--- src/rtl/ddr3_wr_packer_pkg.sv ---
// Shared types and constants for the DDR3 write packer.
package ddr3_wr_packer_pkg;
  typedef enum logic {ST_IDLE = 1'b0, ST_ISSUE = 1'b1} state_t;

  localparam logic [2:0] DDR3_CMD_WRITE = 3'b000;
  localparam int         BEAT_WORDS     = 4;
  localparam int         BEAT_WIDTH     = 128;
endpackage

--- src/rtl/beat_queue.sv ---
// Power-of-two circular beat buffer with occupancy count; head is a combinational read.
module beat_queue #(
  parameter int QDEPTH = 4,
  parameter int WIDTH  = 128,
  parameter int PW     = $clog2(QDEPTH)
) (
  input  logic             clk_pcie,
  input  logic             data_path_rst,
  input  logic             push,
  input  logic [WIDTH-1:0] push_data,
  input  logic             pop,
  output logic [WIDTH-1:0] head,
  output logic [PW:0]      count
);
  logic [WIDTH-1:0] mem [QDEPTH];
  logic [PW-1:0]    wr_ptr, rd_ptr;

  always_ff @(posedge clk_pcie) begin
    if (data_path_rst) begin
      wr_ptr <= '0;
      rd_ptr <= '0;
      count  <= '0;
    end else begin
      if (push) wr_ptr <= wr_ptr + 1'b1;
      if (pop)  rd_ptr <= rd_ptr + 1'b1;
      case ({push, pop})
        2'b10:   count <= count + 1'b1;
        2'b01:   count <= count - 1'b1;
        default: ;
      endcase
    end
  end

  always_ff @(posedge clk_pcie) begin
    if (push) mem[wr_ptr] <= push_data;
  end

  assign head = mem[rd_ptr];
endmodule

--- src/rtl/ddr3_wr_packer.sv ---
// Packs 32-bit capture words into 128-bit beats and writes them to the DDR3 native
// app interface at wrapping sequential addresses, with back-pressure to the data path.
module ddr3_wr_packer
  import ddr3_wr_packer_pkg::*;
#(
  parameter int                    ADDR_WIDTH = 28,
  parameter logic [ADDR_WIDTH-1:0] BASE_ADDR  = 28'h0000000,
  parameter logic [ADDR_WIDTH-1:0] ADDR_LIMIT = 28'h8000000,
  parameter int                    ADDR_STEP  = 8,
  parameter int                    QDEPTH     = 4
) (
  input  logic                  clk_pcie,
  input  logic                  data_path_rst,
  input  logic [31:0]           din32,
  input  logic                  din_valid,
  input  logic                  flush,
  output logic                  ddr3_fifo_full,
  output logic [ADDR_WIDTH-1:0] app_addr,
  output logic [2:0]            app_cmd,
  output logic                  app_en,
  input  logic                  app_rdy,
  output logic [127:0]          app_wdf_data,
  output logic                  app_wdf_wren,
  output logic                  app_wdf_end,
  output logic [15:0]           app_wdf_mask,
  input  logic                  app_wdf_rdy,
  output logic [31:0]           beat_cnt,
  output logic [15:0]           wrap_cnt,
  output logic                  busy
);
  localparam int CW = $clog2(QDEPTH) + 1;
  localparam logic [CW-1:0] FULL_LVL = CW'(QDEPTH - 1);

  // packer
  logic [BEAT_WORDS-1:0][31:0] words, words_nxt;
  logic [1:0]                  widx, widx_nxt, widx_d;
  logic                        q_push, q_pop;
  logic [CW-1:0]               q_count, cnt_nxt;
  logic [BEAT_WIDTH-1:0]       q_head;

  always_comb begin
    words_nxt = words;
    if (din_valid) words_nxt[widx] = din32;
    widx_nxt = widx + {1'b0, din_valid};
    // widx_nxt wraps to 0 on a 4th word, so a coincident flush adds no second beat
    q_push   = (din_valid && widx == 2'd3) || (flush && widx_nxt != 2'd0);
    widx_d   = q_push ? 2'd0 : widx_nxt;
  end

  beat_queue #(.QDEPTH(QDEPTH), .WIDTH(BEAT_WIDTH)) u_queue (
    .clk_pcie      (clk_pcie),
    .data_path_rst (data_path_rst),
    .push          (q_push),
    .push_data     (words_nxt),
    .pop           (q_pop),
    .head          (q_head),
    .count         (q_count)
  );

  // issue FSM
  state_t state, state_d;
  logic   cmd_ok, dat_ok, cmd_ok_d, dat_ok_d, en_d, wren_d;
  logic   cmd_done, dat_done, beat_done, busy_d;

  assign cmd_done = cmd_ok | (app_en & app_rdy);
  assign dat_done = dat_ok | (app_wdf_wren & app_wdf_rdy);
  assign q_pop    = beat_done;

  always_comb begin
    state_d   = state;
    cmd_ok_d  = cmd_ok;
    dat_ok_d  = dat_ok;
    en_d      = app_en;
    wren_d    = app_wdf_wren;
    beat_done = 1'b0;
    unique case (state)
      ST_IDLE: begin
        if (q_count != '0) begin
          state_d = ST_ISSUE;
          en_d    = 1'b1;
          wren_d  = 1'b1;
        end
      end
      ST_ISSUE: begin
        if (cmd_done && dat_done) begin
          beat_done = 1'b1;
          cmd_ok_d  = 1'b0;
          dat_ok_d  = 1'b0;
          if (q_count > CW'(1) || q_push) begin
            en_d   = 1'b1;
            wren_d = 1'b1;
          end else begin
            state_d = ST_IDLE;
            en_d    = 1'b0;
            wren_d  = 1'b0;
          end
        end else begin
          cmd_ok_d = cmd_done;
          dat_ok_d = dat_done;
          en_d     = ~cmd_done;
          wren_d   = ~dat_done;
        end
      end
      default: state_d = ST_IDLE;
    endcase
  end

  always_comb begin
    cnt_nxt = q_count;
    case ({q_push, q_pop})
      2'b10:   cnt_nxt = q_count + 1'b1;
      2'b01:   cnt_nxt = q_count - 1'b1;
      default: ;
    endcase
    busy_d = (cnt_nxt != '0) || (widx_d != 2'd0) || (state_d == ST_ISSUE);
  end

  // one extra bit so a limit near the top of the address space cannot overflow
  logic [ADDR_WIDTH:0] addr_sum;
  logic                addr_wrap;
  assign addr_sum  = {1'b0, app_addr} + (ADDR_WIDTH+1)'(ADDR_STEP);
  assign addr_wrap = addr_sum >= {1'b0, ADDR_LIMIT};

  always_ff @(posedge clk_pcie) begin
    if (data_path_rst) begin
      words          <= '0;
      widx           <= 2'd0;
      state          <= ST_IDLE;
      cmd_ok         <= 1'b0;
      dat_ok         <= 1'b0;
      app_en         <= 1'b0;
      app_wdf_wren   <= 1'b0;
      busy           <= 1'b0;
      ddr3_fifo_full <= 1'b0;
      app_addr       <= BASE_ADDR;
      beat_cnt       <= '0;
      wrap_cnt       <= '0;
    end else begin
      words          <= q_push ? '0 : words_nxt;
      widx           <= widx_d;
      state          <= state_d;
      cmd_ok         <= cmd_ok_d;
      dat_ok         <= dat_ok_d;
      app_en         <= en_d;
      app_wdf_wren   <= wren_d;
      busy           <= busy_d;
      ddr3_fifo_full <= q_count >= FULL_LVL;
      if (beat_done) begin
        beat_cnt <= beat_cnt + 32'd1;
        if (addr_wrap) begin
          app_addr <= BASE_ADDR;
          if (wrap_cnt != 16'hFFFF) wrap_cnt <= wrap_cnt + 16'd1;
        end else begin
          app_addr <= addr_sum[ADDR_WIDTH-1:0];
        end
      end
    end
  end

  assign app_cmd      = DDR3_CMD_WRITE;
  assign app_wdf_end  = app_wdf_wren;
  assign app_wdf_mask = '0;
  assign app_wdf_data = q_head;
endmodule

--- config.mk ---
export PLATFORM = ihp-sg13g2
export DESIGN_NAME = ddr3_wr_packer
export DESIGN_NICKNAME = d
export VERILOG_FILES = /design/src/rtl/ddr3_wr_packer_pkg.sv /design/src/rtl/beat_queue.sv /design/src/rtl/ddr3_wr_packer.sv
export SDC_FILE = /design/constraint.sdc
export NUM_CORES = 1
export LEC_CHECK = 0
export BUFFER_PORTS_ARGS = -buffer_cell sg13g2_buf_2
export CAP_MARGIN = 20
export CORE_MARGIN = 20
export CORE_UTILIZATION = 45
export DETAILED_ROUTE_END_ITERATION = 8
export PLACE_DENSITY_LB_ADDON = 0.12
export SETUP_SLACK_MARGIN = 0.2
export SYNTH_ARGS = -nofsm -noshare
export SYNTH_HDL_FRONTEND = slang
export SYNTH_SLANG_ARGS = --single-unit
--- constraint.sdc ---
create_clock -name clk_pcie -period 2 [get_ports clk_pcie]
set_input_delay 0.6 -clock clk_pcie [delete_from_list [all_inputs] [get_ports clk_pcie]]
set_output_delay 0.6 -clock clk_pcie [all_outputs]
set_load 0.02 [all_outputs]
Word-level counts from Yosys, hierarchy flattened. Memories as Yosys holds them, arrays and structs flattened. A register that Yosys moved wholly into a read port is not among the register bits. Cells that the tools add are included.

Add/sub/neg operators: 8. Order comparisons: 5. Eq/ne operators: 5. Multiplexer cells: 24. Bitwise operators: 7. Reductions and logical operators: 14.

Operators by type and width (count): 128-bit bitwise mux (1); 128-bit two-way mux (1); 32-bit demux with 2-bit select (1); 32-bit by 1-bit adder with 32-bit output, second input constant (1); 32-bit two-way mux (1); 28-bit by 4-bit adder with 29-bit output, second input constant (1); 29-bit by 28-bit >= comparator with 1-bit output, second input constant (1); 28-bit two-way mux (1); 16-bit by 1-bit adder with 16-bit output, second input constant (1); 16-bit inequality test, second input constant (1); 1-bit two-way mux (12); 2-bit two-way mux (3); 1-bit case mux with 2 select lines (3); 3-bit case mux with 2 select lines (1); 3-bit nonzero test (2); 2-bit by 1-bit adder with 2-bit output, second input constant (2); 2-bit equality test, second input constant (2); 1-bit logical AND (4); 1-bit logical OR (4); 2-bit nonzero test (2); 3-bit by 1-bit adder with 3-bit output, second input constant (1); 3-bit by 2-bit >= comparator with 1-bit output, second input constant (1); 3-bit by 1-bit > comparator with 1-bit output, second input constant (1); 2-bit by 3-bit less-than comparator with 1-bit output, second input constant (1); other kinds (10) (14).

Bits in registers: 220. RAM bits: 512. Input bits: 38. Logic and storage cells: 82. Memories kept: 1.

Memories: u_queue.mem (depth 4, width 128, rd ports 1, clocked after Yosys merged registers in 1, wr ports 1, RTL line beat_queue.sv:15) `logic [WIDTH-1:0] mem [QDEPTH];`.

Longest topological paths before layout. Gate-level depths: netlist (run 1).

Word-level depth: 10. Gate-level depth with buffers: 10.

By module. Synthesis (run 1) repeated with hierarchy kept, for this count alone.

Cell total of the unflattened synthesis: 2191. Area, all modules: 60885.7 um^2.

By module, submodules not included: beat_queue (times used 1, cells each 1288, area each 42867.0 um^2); ddr3_wr_packer (times used 1, cells each 903, area each 18018.7 um^2).

Least setup slack after synthesis (run 1). Ideal clock, no wire load.

Kind: input-to-reg. From: input app_wdf_rdy. To: register wrap_cnt[10]. Setup time: 0.122 ns. Arrival time: 1.676 ns. Slack: 0.202 ns. Stages on the path: 9. Cell sequence: a21o_1 buf_1 nand4_1 buf_8 or4_2 buf_2 buf_8 nor3_2 mux2_1.

Word-level cells in the longest chain between the ends: 6.

RTL lines: from (decl) (RTL line ddr3_wr_packer.sv:26) `input logic app_wdf_rdy,`; 1-bit AND (RTL line ddr3_wr_packer.sv:66) `assign dat_done = dat_ok | (app_wdf_wren & app_wdf_rdy);`; 1-bit OR (RTL line ddr3_wr_packer.sv:66); 1-bit logical AND (RTL line ddr3_wr_packer.sv:85) `if (cmd_done && dat_done) begin`; 1-bit two-way mux (RTL line ddr3_wr_packer.sv:85); 1-bit two-way mux (RTL line ddr3_wr_packer.sv:76) `unique case (state)`; 3-bit AND reduction (no line); to (signal assigned) (RTL line ddr3_wr_packer.sv:152) `if (wrap_cnt != 16'hFFFF) wrap_cnt <= wrap_cnt + 16'd1;`; to (decl) (RTL line ddr3_wr_packer.sv:28) `output logic [15:0] wrap_cnt,`.

No other way between the ends. A chain may end at the register's enable or synchronous reset.

==> results of run 1 <==
[stage by stage]
stage | std cells | hold WS, ps | total power, mW | util (%)
after floorplan | 3690 | 262 | 23.8 | -
after global placement | 4029 | 270 | 25.1 | 52.5
after detailed placement | 4031 | 275 | 25.1 | 52.5
after CTS | 4147 | 282 | 37.9 | 57.5
after global routing | 4151 | 288 | 38.9 | 57.6
final | 4151 | 280 | 37.8 | 57.6
[cells in the final DEF, fill, tap and decap left out, types with 31 or more instances in the layout]
cell,n
xor2_1,33
buf_16,133
buf_1,249
o21ai_1,399
tiehi,730
buf_8,71
and2_1,105
buf_4,32
nor2b_1,49
nor2_1,337
mux4_1,128
nand4_1,31
nand2_1,411
a21oi_1,276
buf_2,263
dfrbpq_1,728
[cell families (layout without fill, tap and decap cells)]
family,Yosys count,in the layout,synth area share (%)
AND/OR/NAND/NOR,1027,1027,14.0
multiplexers,142,142,8.72
AO/OA/AOI/OAI,680,680,10.5
XOR/XNOR,52,52,1.28
flip-flops,730,730,60.8
buffers and inverters,306,767,4.67
other,2,753,0.0247
[layout make-up]
class / count / area [sq um] / area share, %
inverters: 19 / 103 / 0.140
clock buffers: 114 / 5170 / 6.99
repair buffers: 634 / 7190 / 9.72
multi-input cells: 1901 / 20300 / 27.5
tie cells: 753 / 5460 / 7.38
flip-flops and latches: 730 / 35800 / 48.3
[synthesized netlist by cell type (19+ instances only)]
cell type,number
dfrbpq_1,730
nand2_1,411
o21ai_1,399
nor2_1,337
a21oi_1,276
buf_2,141
mux4_1,128
buf_1,116
and2_1,105
nor2b_1,49
xor2_1,33
nand4_1,31
nand3_1,26
buf_4,20
inv_1,19
nor3_1,19
xnor2_1,19
[sequential cells by signal, summed over array words and instances (netlist names), named ones only]
| signal | count |
|---|---|
| u_queue.rd_ptr | 2 |
| app_en | 1 |
| app_wdf_end | 1 |
| wrap_cnt | 16 |
| u_queue.count | 3 |
| words | 128 |
| state | 1 |
| ddr3_fifo_full | 1 |
| cmd_ok | 1 |
| beat_cnt | 32 |
| widx | 2 |
| dat_ok | 1 |
| app_addr | 24 |
| u_queue.mem | 512 |
| u_queue.wr_ptr | 2 |
| busy | 1 |
[repair_timing]
action / CTS / global route
resized for setup: 112 / 17
pin swaps: 0 / 2
hold buffers: 0 / 0
setup endpoints to repair: 128 / 145
setup buffers: 2 / 4
[layer usage]
metal / GRT usage (%) / vias to the layer above / share of wire (%)
Metal2: 22.0 / 10200 / 52
Metal1: - / 12400 / -
Metal5: 0 / - / 0
Metal3: 16.2 / 188 / 47
Metal4: 0 / 0 / 1.0
[worst reg2reg max path: cells and delay by family, from the launching register on]
family          cells  stage delay (ps)
compound gates      3              370
buf+inv             5              790
flops               1              250
simple gates        1              150
[power by group through the flow]
stage | Combinational (mW) | Clock [mW] | Sequential [mW]
2_1_floorplan | 2.01 | 0 | 21.8
3_3_place_gp | 3.18 | 0 | 21.9
3_5_place_dp | 3.22 | 0 | 21.9
4_1_cts | 3.42 | 12.7 | 21.8
5_1_grt | 3.79 | 13.2 | 21.8
6_report | 3.43 | 12.6 | 21.8
[worst paths after layout]
check                      from                 end  slack [ps]  depth (start not counted)
min reg2reg  u_queue.mem[1][15]  u_queue.mem[1][15]         280                          2
min          u_queue.mem[1][15]  u_queue.mem[1][15]         280                          2
max reg2reg             widx[1]  u_queue.mem[1][51]         310                          9
max                        flop   app_wdf_data[116]         140                          4
==> out/results.tsv, run 1 <==
stage	metric	value	unit
power_and_ir_drop	Max IR drop VDD	7290	uV
global_routing	GRT Resource Usage Total	9.44	%
sta	# setup viols final	0	
power_and_ir_drop	P_leak	3900	nW
cts	CTS Sinks	730	
routing	Post-DRT Antenna Nets	0	
status	failing checks	max-fanout violations	
power_and_ir_drop	P_sw	6.61	mW
critical_path	Crit Path Class	flop to output port	
global_routing	initial antenna violation count	3	
global_routing	first-pass GRT wire length	177000	microns
sta	Fin Clk Skew	10.2	ps
sta	Slew HR	82.1	%
floorplanning	Tapcell Cnt	0	
critical_path	CP Max Fanout	6	
floorplanning	Initial Util	45.8	%
layout	design area	0.0740	sq mm
power_and_ir_drop	Sequential Power Share	57.6	%
sta	minimum clock period	1860	ps
critical_path	CP arrival	1260	ps
synth	synth top area cells	dfrbpq_1, mux4_1, o21ai_1	
critical_path	CP cell instances	buf_8 > buf_4 > mux4_1 > buf_2	
layout	Fillers	6540	
cts	clk slew on worst S/H paths	30	ps
synth	share of the synthesized area in the top cell type	60.8	%
critical_path	Worst path max stage delay	300	ps
placed_design	Placed Area	0.0675	sq mm
global_routing	GRT overflow	0	
critical_path	CP Launch Type	flop	
floorplanning	standard-cell rows	94	
synth	Syn. warnings	1	
layout	Ant. Diodes	0	
global_routing	vias in the first global route	24000	
critical_path	Worst setup EP type	output port	
routing	Metal2 WL	61700	microns
job	maxcap violations	0	
sta	Setup TNS	0	ps
cts	Worst-Skew Late Latency	350	ps
worst_hold_path	Hold Path Class	flop to flop	
layout	fraction of layout cells with a size suffix above 1	12.4	%
synth	Mapped Cells	2939	
cts	CTS Buf Count	109	
floorplanning	height of the die	402	microns
layout	nets	4186	
routing	Post-Route WL	118000	microns
sta	RSZ-0062 raised after global routing	true	
routing	TritonRoute pass-1 iters	4	
routing	DRC viols	0	
synth	Post-synth top flop	dfrbpq_1	
routing	via/cell ratio	5.50	
global_routing	largest net degree at the start of global routing	17	
sta	Final Cycle Share	92.8	%
routing	vias post-DR	22800	
sta	final hold violations	0	
placed_design	Placer Congestion	0.516	
layout	P&R area growth vs syn	25.8	%
synth	sequential area share after synthesis	60.8	%
cts	CTS max path bufs	3	
power_and_ir_drop	clock power share	33.4	%
placed_design	hpwl dp	91300	microns
critical_path	CP Data Required Time	1400	ps
power_and_ir_drop	Cell Int Power	31.2	mW
sta	worst-margin pin slew	449	ps
sta	Max Clk Rate	539	MHz
sta	fin worst setup slack	143	ps
cts	H-Tree Depth	4	
power_and_ir_drop	Pwr Density	511	mW/mm^2
power_and_ir_drop	switching fraction of total power	17.5	%
critical_path	crit path buf inv count	3	
synth	largest area contributor in the synthesized netlist	dfrbpq_1	
synth	syn avg cell area	20.0	sq um
floorplanning	Core Footprint	0.128	sq mm
routing	WL/cell	28.5	microns
power_and_ir_drop	logic gate share of total power	9.1	%
critical_path	crit-path leading delay family	buffers and inverters	
routing	Routed Metal4 length	1230	microns
placed_design	Setup Slack @ Placement	-102	ps
critical_path	highest-delay cell along the critical path	mux4_1	
floorplanning	die area	0.161	sq mm
placed_design	port bufs	242	
synth	Distinct cells, synth	35	
synth	Syn Std Cell Area	0.0588	sq mm
cts	CTS tree	built	
floorplanning	Top Ports	266	
routing	Metal3 wire length	55200	microns
routing	1st-iter DRT viols	961	
sta	max-fanout violation count	1	
synth	synthesized flop and latch total	730	
cts	Root Buffer	buf_16	
floorplanning	Die X-Extent	402	microns
sta	fin. max-slew vios	0	
status	outcome	complete, but fails checks	
(Power assumes the default switching activity.)
==> run 2, diff against run 1 <==
--- a/config.mk
+++ b/config.mk
@@ -6,7 +6,7 @@
 export NUM_CORES = 1
 export LEC_CHECK = 0
 export BUFFER_PORTS_ARGS = -buffer_cell sg13g2_buf_2
-export CAP_MARGIN = 20
+export CAP_MARGIN = 10
 export CORE_MARGIN = 20
 export CORE_UTILIZATION = 45
 export DETAILED_ROUTE_END_ITERATION = 8
==> constraint.sdc (replaced) <==
create_clock -name clk_pcie -period 1.87 [get_ports clk_pcie]
set_input_delay 0.0935 -clock clk_pcie [delete_from_list [all_inputs] [get_ports clk_pcie]]
set_output_delay 0.0935 -clock clk_pcie [all_outputs]
set_load 0.02 [all_outputs]
==> out/results.tsv, run 2 (synthesis gave the netlist of run 1 again) <==
stage	metric	value	unit	change
floorplanning	Top Ports	266		unchanged
cts	CTS Buf Count	109		unchanged
floorplanning	Tapcell Cnt	0		unchanged
critical_path	CP cell instances	dlygate4sd3_1 > buf_2 > nor2b_1 > nand2_1 > buf_1 > buf_1 > a21oi_1 > a21oi_1		
cts	H-Tree Depth	4		unchanged
routing	Post-Route WL	118000	microns	-0.35%
layout	Reg with most FFs	u_queue.mem		
critical_path	Crit Path Class	input pin to flop		
critical_path	CP Max Fanout	8		+2
power_and_ir_drop	Pwr Density	554	mW/mm^2	+8.5%
critical_path	CP Data Required Time	2090	ps	+690 ps
layout	max FFs per register	512		unchanged
sta	Max Clk Rate	627	MHz	
sta	Setup TNS	0	ps	unchanged
critical_path	Worst path max stage delay	400	ps	+100 ps
layout	commonest cells after routing, fill and taps aside	dfrbpq_1, tiehi, nand2_1		
layout	top flop regs	u_queue.mem x512, words x128, beat_cnt x32		
cts	Root Buffer	buf_16		
critical_path	highest-delay cell along the critical path	dlygate4sd3_1		
sta	Fin Clk Skew	10.6	ps	+0.363 ps
critical_path	CP arrival	1810	ps	+550 ps
layout	P&R area growth vs syn	22.9	%	
sta	worst-margin pin slew	385	ps	-63.6 ps
global_routing	vias in the first global route	24100		+0.35%
cts	clk slew on worst S/H paths	30	ps	about the same
layout	fraction of layout cells with a size suffix above 1	11.0	%	-1.4 points
placed_design	port bufs	242		unchanged
floorplanning	standard-cell rows	94		unchanged
cts	CTS max path bufs	3		unchanged
sta	max-fanout violation count	1		unchanged
cts	CTS tree	built		
routing	via/cell ratio	5.45		-0.87%
global_routing	GRT overflow	0		unchanged
power_and_ir_drop	P_leak	3940	nW	+0.80%
layout	Fillers	6759		+3.3%
global_routing	initial antenna violation count	0		-3
cts	CTS Sinks	730		unchanged
sta	fin worst setup slack	274	ps	+131 ps
critical_path	crit-path leading delay family	buffers and inverters		
critical_path	CP Launch Type	input pin		
placed_design	Setup Slack @ Placement	213	ps	+315 ps
routing	vias post-DR	22600		-1.2%
sta	Slew HR	84.6	%	+2.5 points
routing	Post-DRT Antenna Nets	0		unchanged
placed_design	Placer Congestion	0.515		-0.33%
routing	DRC viols	0		unchanged
status	failing checks	max-fanout violations		
status	outcome	complete, but fails checks		
critical_path	R2R Path Start	widx[0]		
worst_hold_path	hold_sp	app_rdy		
layout	Ant. Diodes	0		unchanged
floorplanning	die area	0.161	sq mm	unchanged
critical_path	crit path buf inv count	4		+1
placed_design	hpwl dp	91400	microns	+0.17%
floorplanning	Die X-Extent	402	microns	unchanged
routing	WL/cell	28.5	microns	about the same
routing	1st-iter DRT viols	865		-10%
global_routing	largest net degree at the start of global routing	17		unchanged
sta	fin. max-slew vios	0		unchanged
sta	RSZ-0062 raised after global routing	true		
layout	nets	4173		-0.31%
floorplanning	height of the die	402	microns	unchanged
power_and_ir_drop	Max IR drop VDD	29600	uV	+310%
sta	Final Cycle Share	85.3	%	
global_routing	GRT Resource Usage Total	9.39	%	-0.053 points
floorplanning	Initial Util	45.8	%	unchanged
job	maxcap violations	0		unchanged
sta	# setup viols final	0		unchanged
critical_path	Critical Path Start	din_valid		
floorplanning	Core Footprint	0.128	sq mm	unchanged
global_routing	first-pass GRT wire length	175000	microns	-0.85%
critical_path	Worst setup EP type	flop		
worst_hold_path	Hold Path Class	input pin to flop		
cts	Worst-Skew Late Latency	350	ps	about the same
sta	minimum clock period	1600	ps	
routing	TritonRoute pass-1 iters	5		+1
sta	final hold violations	0		unchanged
-- run 2: changes by cell type in the layout (fill, tap and decap cells not counted), sizes merged --
cell / previous run / this run
buf: 748 / 733
dlygate4sd3: 0 / 2
-- run 2: worst paths after layout --
kind              slack, ps            endpoint  depth (start not counted)
setup / recovery        270  u_queue.mem[0][94]                          8
hold / removal          130              dat_ok                          4
setup reg to reg        280  u_queue.mem[0][94]                          7
hold reg to reg         280  u_queue.mem[2][10]                          2
-- run 2: per-stage QoR --
step	power (mW)	std cells	util (%)	hold slack (ps)	instance area, sq um
CTS	40.3	4133	56.2	69.0	72100
global route	41.2	4138	56.3	76.2	72300
floorplan	25.4	3690	-	262	64300
detailed placement	26.8	4017	52.1	275	66900
global placement	26.8	4017	52.1	270	66900
finish	40.0	4138	56.3	129	72300
-- run 2: repair_timing --
action | 4_1_cts | 5_1_grt
gates resized for setup | 12 | 26
hold buffers | 2 | 0
endpoints found under the setup margin | 53 | 168
pin swaps | 0 | 4
hold endpoints to repair | 2 | 0
setup buffers | 0 | 5
-- run 2: layer usage --
metal / share of wire (%) / vias to the layer above / wire (microns) / global-route usage [%]
Metal2: 53 / 10000 / 62100 / 22.0
Metal1: - / 12400 / - / -
Metal5: 0 / - / 0 / 0
Metal3: 46 / 152 / 54600 / 16.0
Metal4: 0.87 / 0 / 1030 / 0.0573
-- run 2: worst reg2reg max path: cells and delay by family, from the launching register on --
family | cells | stage delay [ps]
buffers and inverters | 3 | 510
AO/OA/AOI/OAI | 2 | 400
AND/OR/NAND/NOR | 2 | 330
flip-flops | 1 | 210
-- run 2: cell type report --
| class | instances | area, sq um | area share, % |
|---|---|---|---|
| Tie cell | 753 | 5460 | 7.56 |
| Timing Repair Buffer | 621 | 5420 | 7.49 |
| Inverter | 19 | 103 | 0.143 |
| Clock buffer | 114 | 5170 | 7.15 |
| Multi-Input combinational cell | 1901 | 20400 | 28.2 |
| Sequential cell | 730 | 35800 | 49.5 |
-- run 2: power breakdown --
group          switching (mW)  internal, mW
registers               0.413          22.8
logic                    1.95          1.40
clock network            4.60          8.84
total                    6.97          33.1
==> run 3, diff against run 2 <==
--- a/config.mk
+++ b/config.mk
@@ -5,6 +5,7 @@
 export SDC_FILE = /design/constraint.sdc
 export NUM_CORES = 1
 export LEC_CHECK = 0
+export ABC_AREA = 1
 export BUFFER_PORTS_ARGS = -buffer_cell sg13g2_buf_2
 export CAP_MARGIN = 10
 export CORE_MARGIN = 20
==> out/results.tsv, run 3 <==
stage	metric	value	unit	change
status	outcome	complete, but fails checks		
status	failing checks	max-fanout violations, negative setup slack		
worst_hold_path	hold_sp	din_valid		
layout	commonest cells after routing, fill and taps aside	a21oi_1, nor2_1, tiehi		
sta	fin worst setup slack	-97.7	ps	-372 ps
sta	minimum clock period	1970	ps	+372 ps
routing	vias post-DR	26400		+17%
synth	syn avg cell area	16.6	sq um	-17%
layout	fraction of layout cells with a size suffix above 1	14.7	%	+3.7 points
critical_path	Critical Path Start	app_wdf_end		
sta	Slew HR	81.3	%	-3.4 points
routing	Post-Route WL	127000	microns	+7.6%
layout	P&R area growth vs syn	27.8	%	
routing	TritonRoute pass-1 iters	4		-1
routing	Metal2 WL	65300	microns	+5.1%
critical_path	CP Launch Type	flop		
placed_design	Placed Area	0.0682	sq mm	+2.0%
critical_path	CP arrival	2200	ps	+390 ps
critical_path	crit-path leading delay family	simple AND/OR/NAND/NOR gates		
sta	Fin Clk Skew	6.62	ps	-3.98 ps
global_routing	GRT Resource Usage Total	10.1	%	+0.71 points
synth	largest area contributor in the synthesized netlist	dfrbpq_1		
routing	WL/cell	26.1	microns	-8.2%
critical_path	Worst path max stage delay	180	ps	-220 ps
power_and_ir_drop	Pwr Density	582	mW/mm^2	+5.1%
layout	Reg with most FFs	u_queue.mem		
critical_path	CP Data Required Time	2100	ps	about the same
power_and_ir_drop	P_leak	3760	nW	-4.4%
sta	# setup viols final	21		+21
routing	Routed Metal4 length	1460	microns	+41%
critical_path	Crit Path Class	flop to flop		
power_and_ir_drop	Max IR drop VDD	9970	uV	-66%
global_routing	initial antenna violation count	2		+2
global_routing	first-pass GRT wire length	191000	microns	+8.7%
power_and_ir_drop	Power, Total	43.7	mW	+9.2%
floorplanning	height of the die	401	microns	about the same
layout	top flop regs	u_queue.mem x512, words x128, beat_cnt x32		
critical_path	CP cell instances	nand2_2 > nand2_2 > nand3_1 > buf_1 > nor3_2 > nand4_1 > nor3_2 > nand4_1 > nor3_2 > nand4_1 > nor3_2 > buf_2 > buf_8 > nand2_2 > nand2b_1 > and2_1		
layout	Final Core Density	58.6	%	+2.3 points
placed_design	hpwl dp	96000	microns	+5.0%
sta	Final Cycle Share	105	%	+20 points
routing	1st-iter DRT viols	1202		+39%
global_routing	vias in the first global route	27100		+13%
floorplanning	Die X-Extent	401	microns	about the same
sta	RSZ-0062 raised after global routing	true		
floorplanning	standard-cell rows	94		unchanged
floorplanning	Core Footprint	0.128	sq mm	-0.13%
synth	most frequent cells after synthesis	a21oi_1, nor2_1, dfrbpq_1, nand2_1, buf_1		
floorplanning	Top Ports	266		unchanged
synth	Syn Std Cell Area	0.0587	sq mm	-0.16%
layout	design area	0.0751	sq mm	+3.9%
synth	sequential area share after synthesis	60.9	%	+0.10 points
critical_path	R2R Path Start	app_wdf_end		
placed_design	Placer Congestion	0.512		-0.43%
global_routing	largest net degree at the start of global routing	17		unchanged
placed_design	port bufs	242		unchanged
critical_path	CP Max Fanout	6		-2
worst_hold_path	Hold Path Class	input pin to flop		
synth	Post-synth top flop	dfrbpq_1		
sta	fin. max-slew vios	0		unchanged
layout	FF+latch area	0.0358	sq mm	about the same
critical_path	Worst setup EP type	flop		
layout	Fillers	6883		+1.8%
synth	Distinct cells, synth	34		-2.9%
layout	nets	4885		+17%
routing	via/cell ratio	5.45		about the same
global_routing	GRT overflow	0		unchanged
synth	Syn. warnings	1		unchanged
synth	Mapped Cells	3539		+20%
floorplanning	Tapcell Cnt	0		unchanged
cts	Root Buffer	buf_16		
cts	H-Tree Depth	4		unchanged
sta	Max Clk Rate	508	MHz	-19%
sta	max-fanout violation count	1		unchanged
cts	Worst-Skew Late Latency	350	ps	about the same
cts	CTS Sinks	730		unchanged
synth	synth top area cells	dfrbpq_1, a21oi_1, nor2_1		
cts	clk slew on worst S/H paths	20	ps	about the same
sta	worst-margin pin slew	470	ps	+84.2 ps
sta	final hold violations	0		unchanged
critical_path	crit path buf inv count	3		-1
routing	DRC viols	0		unchanged
routing	Metal3 wire length	60000	microns	+9.8%
placed_design	Setup Slack @ Placement	-83.2	ps	-296 ps
synth	most common cell in the netlist	a21oi_1		
critical_path	cell mode on critical path	nor3_2		
critical_path	R2R setup slack	-100	ps	-380 ps
layout	max FFs per register	512		unchanged
layout	Ant. Diodes	0		unchanged
layout	most common cell after layout, fill and taps aside	a21oi_1		
cts	CTS tree	built		
floorplanning	die area	0.161	sq mm	-0.14%
floorplanning	Initial Util	45.8	%	about the same
layout	footprint of the multi-input gates	0.0202	sq mm	-0.70%
cts	CTS Buf Count	109		unchanged
cts	CTS max path bufs	3		unchanged
job	maxcap violations	0		unchanged
critical_path	highest-delay cell along the critical path	dfrbpq_2		
synth	synthesized flop and latch total	730		unchanged
routing	Post-DRT Antenna Nets	0		unchanged
synth	share of the synthesized area in the top cell type	60.9	%	+0.10 points
[run 3: changes by cell type after synthesis, sizes merged, moves of 31 or more]
cell / delta
a21oi: +627
a22oi: +128
and2: -99
buf: +37
inv: +90
mux4: -128
nand2: -54
nor2: +472
nor2b: -39
nor3: +40
o21ai: -357
xor2: -31
[run 3: area by class of cell]
cell class                      instances  area share (%)
Clock buffer                          114            6.89
Timing Repair Buffer                  770            10.4
Tie cell                              753            7.28
Sequential cell                       730            47.6
Inverter                              109           0.846
Multi-Input combinational cell       2374            26.9
[run 3: repair_timing]
| action | 4_1_cts | 5_1_grt |
|---|---|---|
| setup buffers | 24 | 30 |
| endpoints found under the hold margin | 4 | 0 |
| hold buffers | 3 | 0 |
| resized for setup | 100 | 179 |
| pin swaps | 19 | 53 |
| endpoints found under the setup margin | 232 | 611 |
[run 3: report_power, final]
| group | internal, mW | switching (mW) |
|---|---|---|
| clock | 8.85 | 4.64 |
| sequential | 25.1 | 0.993 |
| combinational | 1.67 | 2.48 |
[run 3: final timing paths]
| path | end | cells past startpoint |
|---|---|---|
| worst max-delay path | wrap_cnt[13] | 16 |
| worst min-delay path | widx[1] | 5 |
| worst max register to register | wrap_cnt[13] | 16 |
| worst min register to register | beat_cnt[31] | 1 |
[run 3: cells by family (layout without fill, tap and decap cells)]
kind of cell,after synthesis,in the layout,synth area share [%]
flops,730,730,60.9
compound gates,1076,1076,17.0
simple gates,1294,1294,16.8
other cells,2,753,0.0247
xor+xnor,4,4,0.0988
buf+inv,433,993,5.20
[run 3: per-stage QoR]
| step | hold WS [ps] | cells | TNS [ps] |
|---|---|---|---|
| floorplan | 162 | 4290 | -1300 |
| global placement | 272 | 4678 | -523 |
| detailed placement | 271 | 4679 | -902 |
| CTS | 36.0 | 4820 | -546 |
| global route | 68.8 | 4850 | -5830 |
| finish | 118 | 4850 | -942 |
[run 3: layer usage]
metal,global-route usage (%),vias up,part of all wire (%)
Metal1,-,14200,-
Metal2,23.2,11900,52
Metal3,17.7,235,47
Metal4,0.00261,0,1.1
Metal5,0,-,0
[run 3: worst reg2reg max path: cells and delay by family (launching register included)]
family,cells,stage delay [ps]
simple gates,13,1370
buf+inv,3,290
flops,1,180
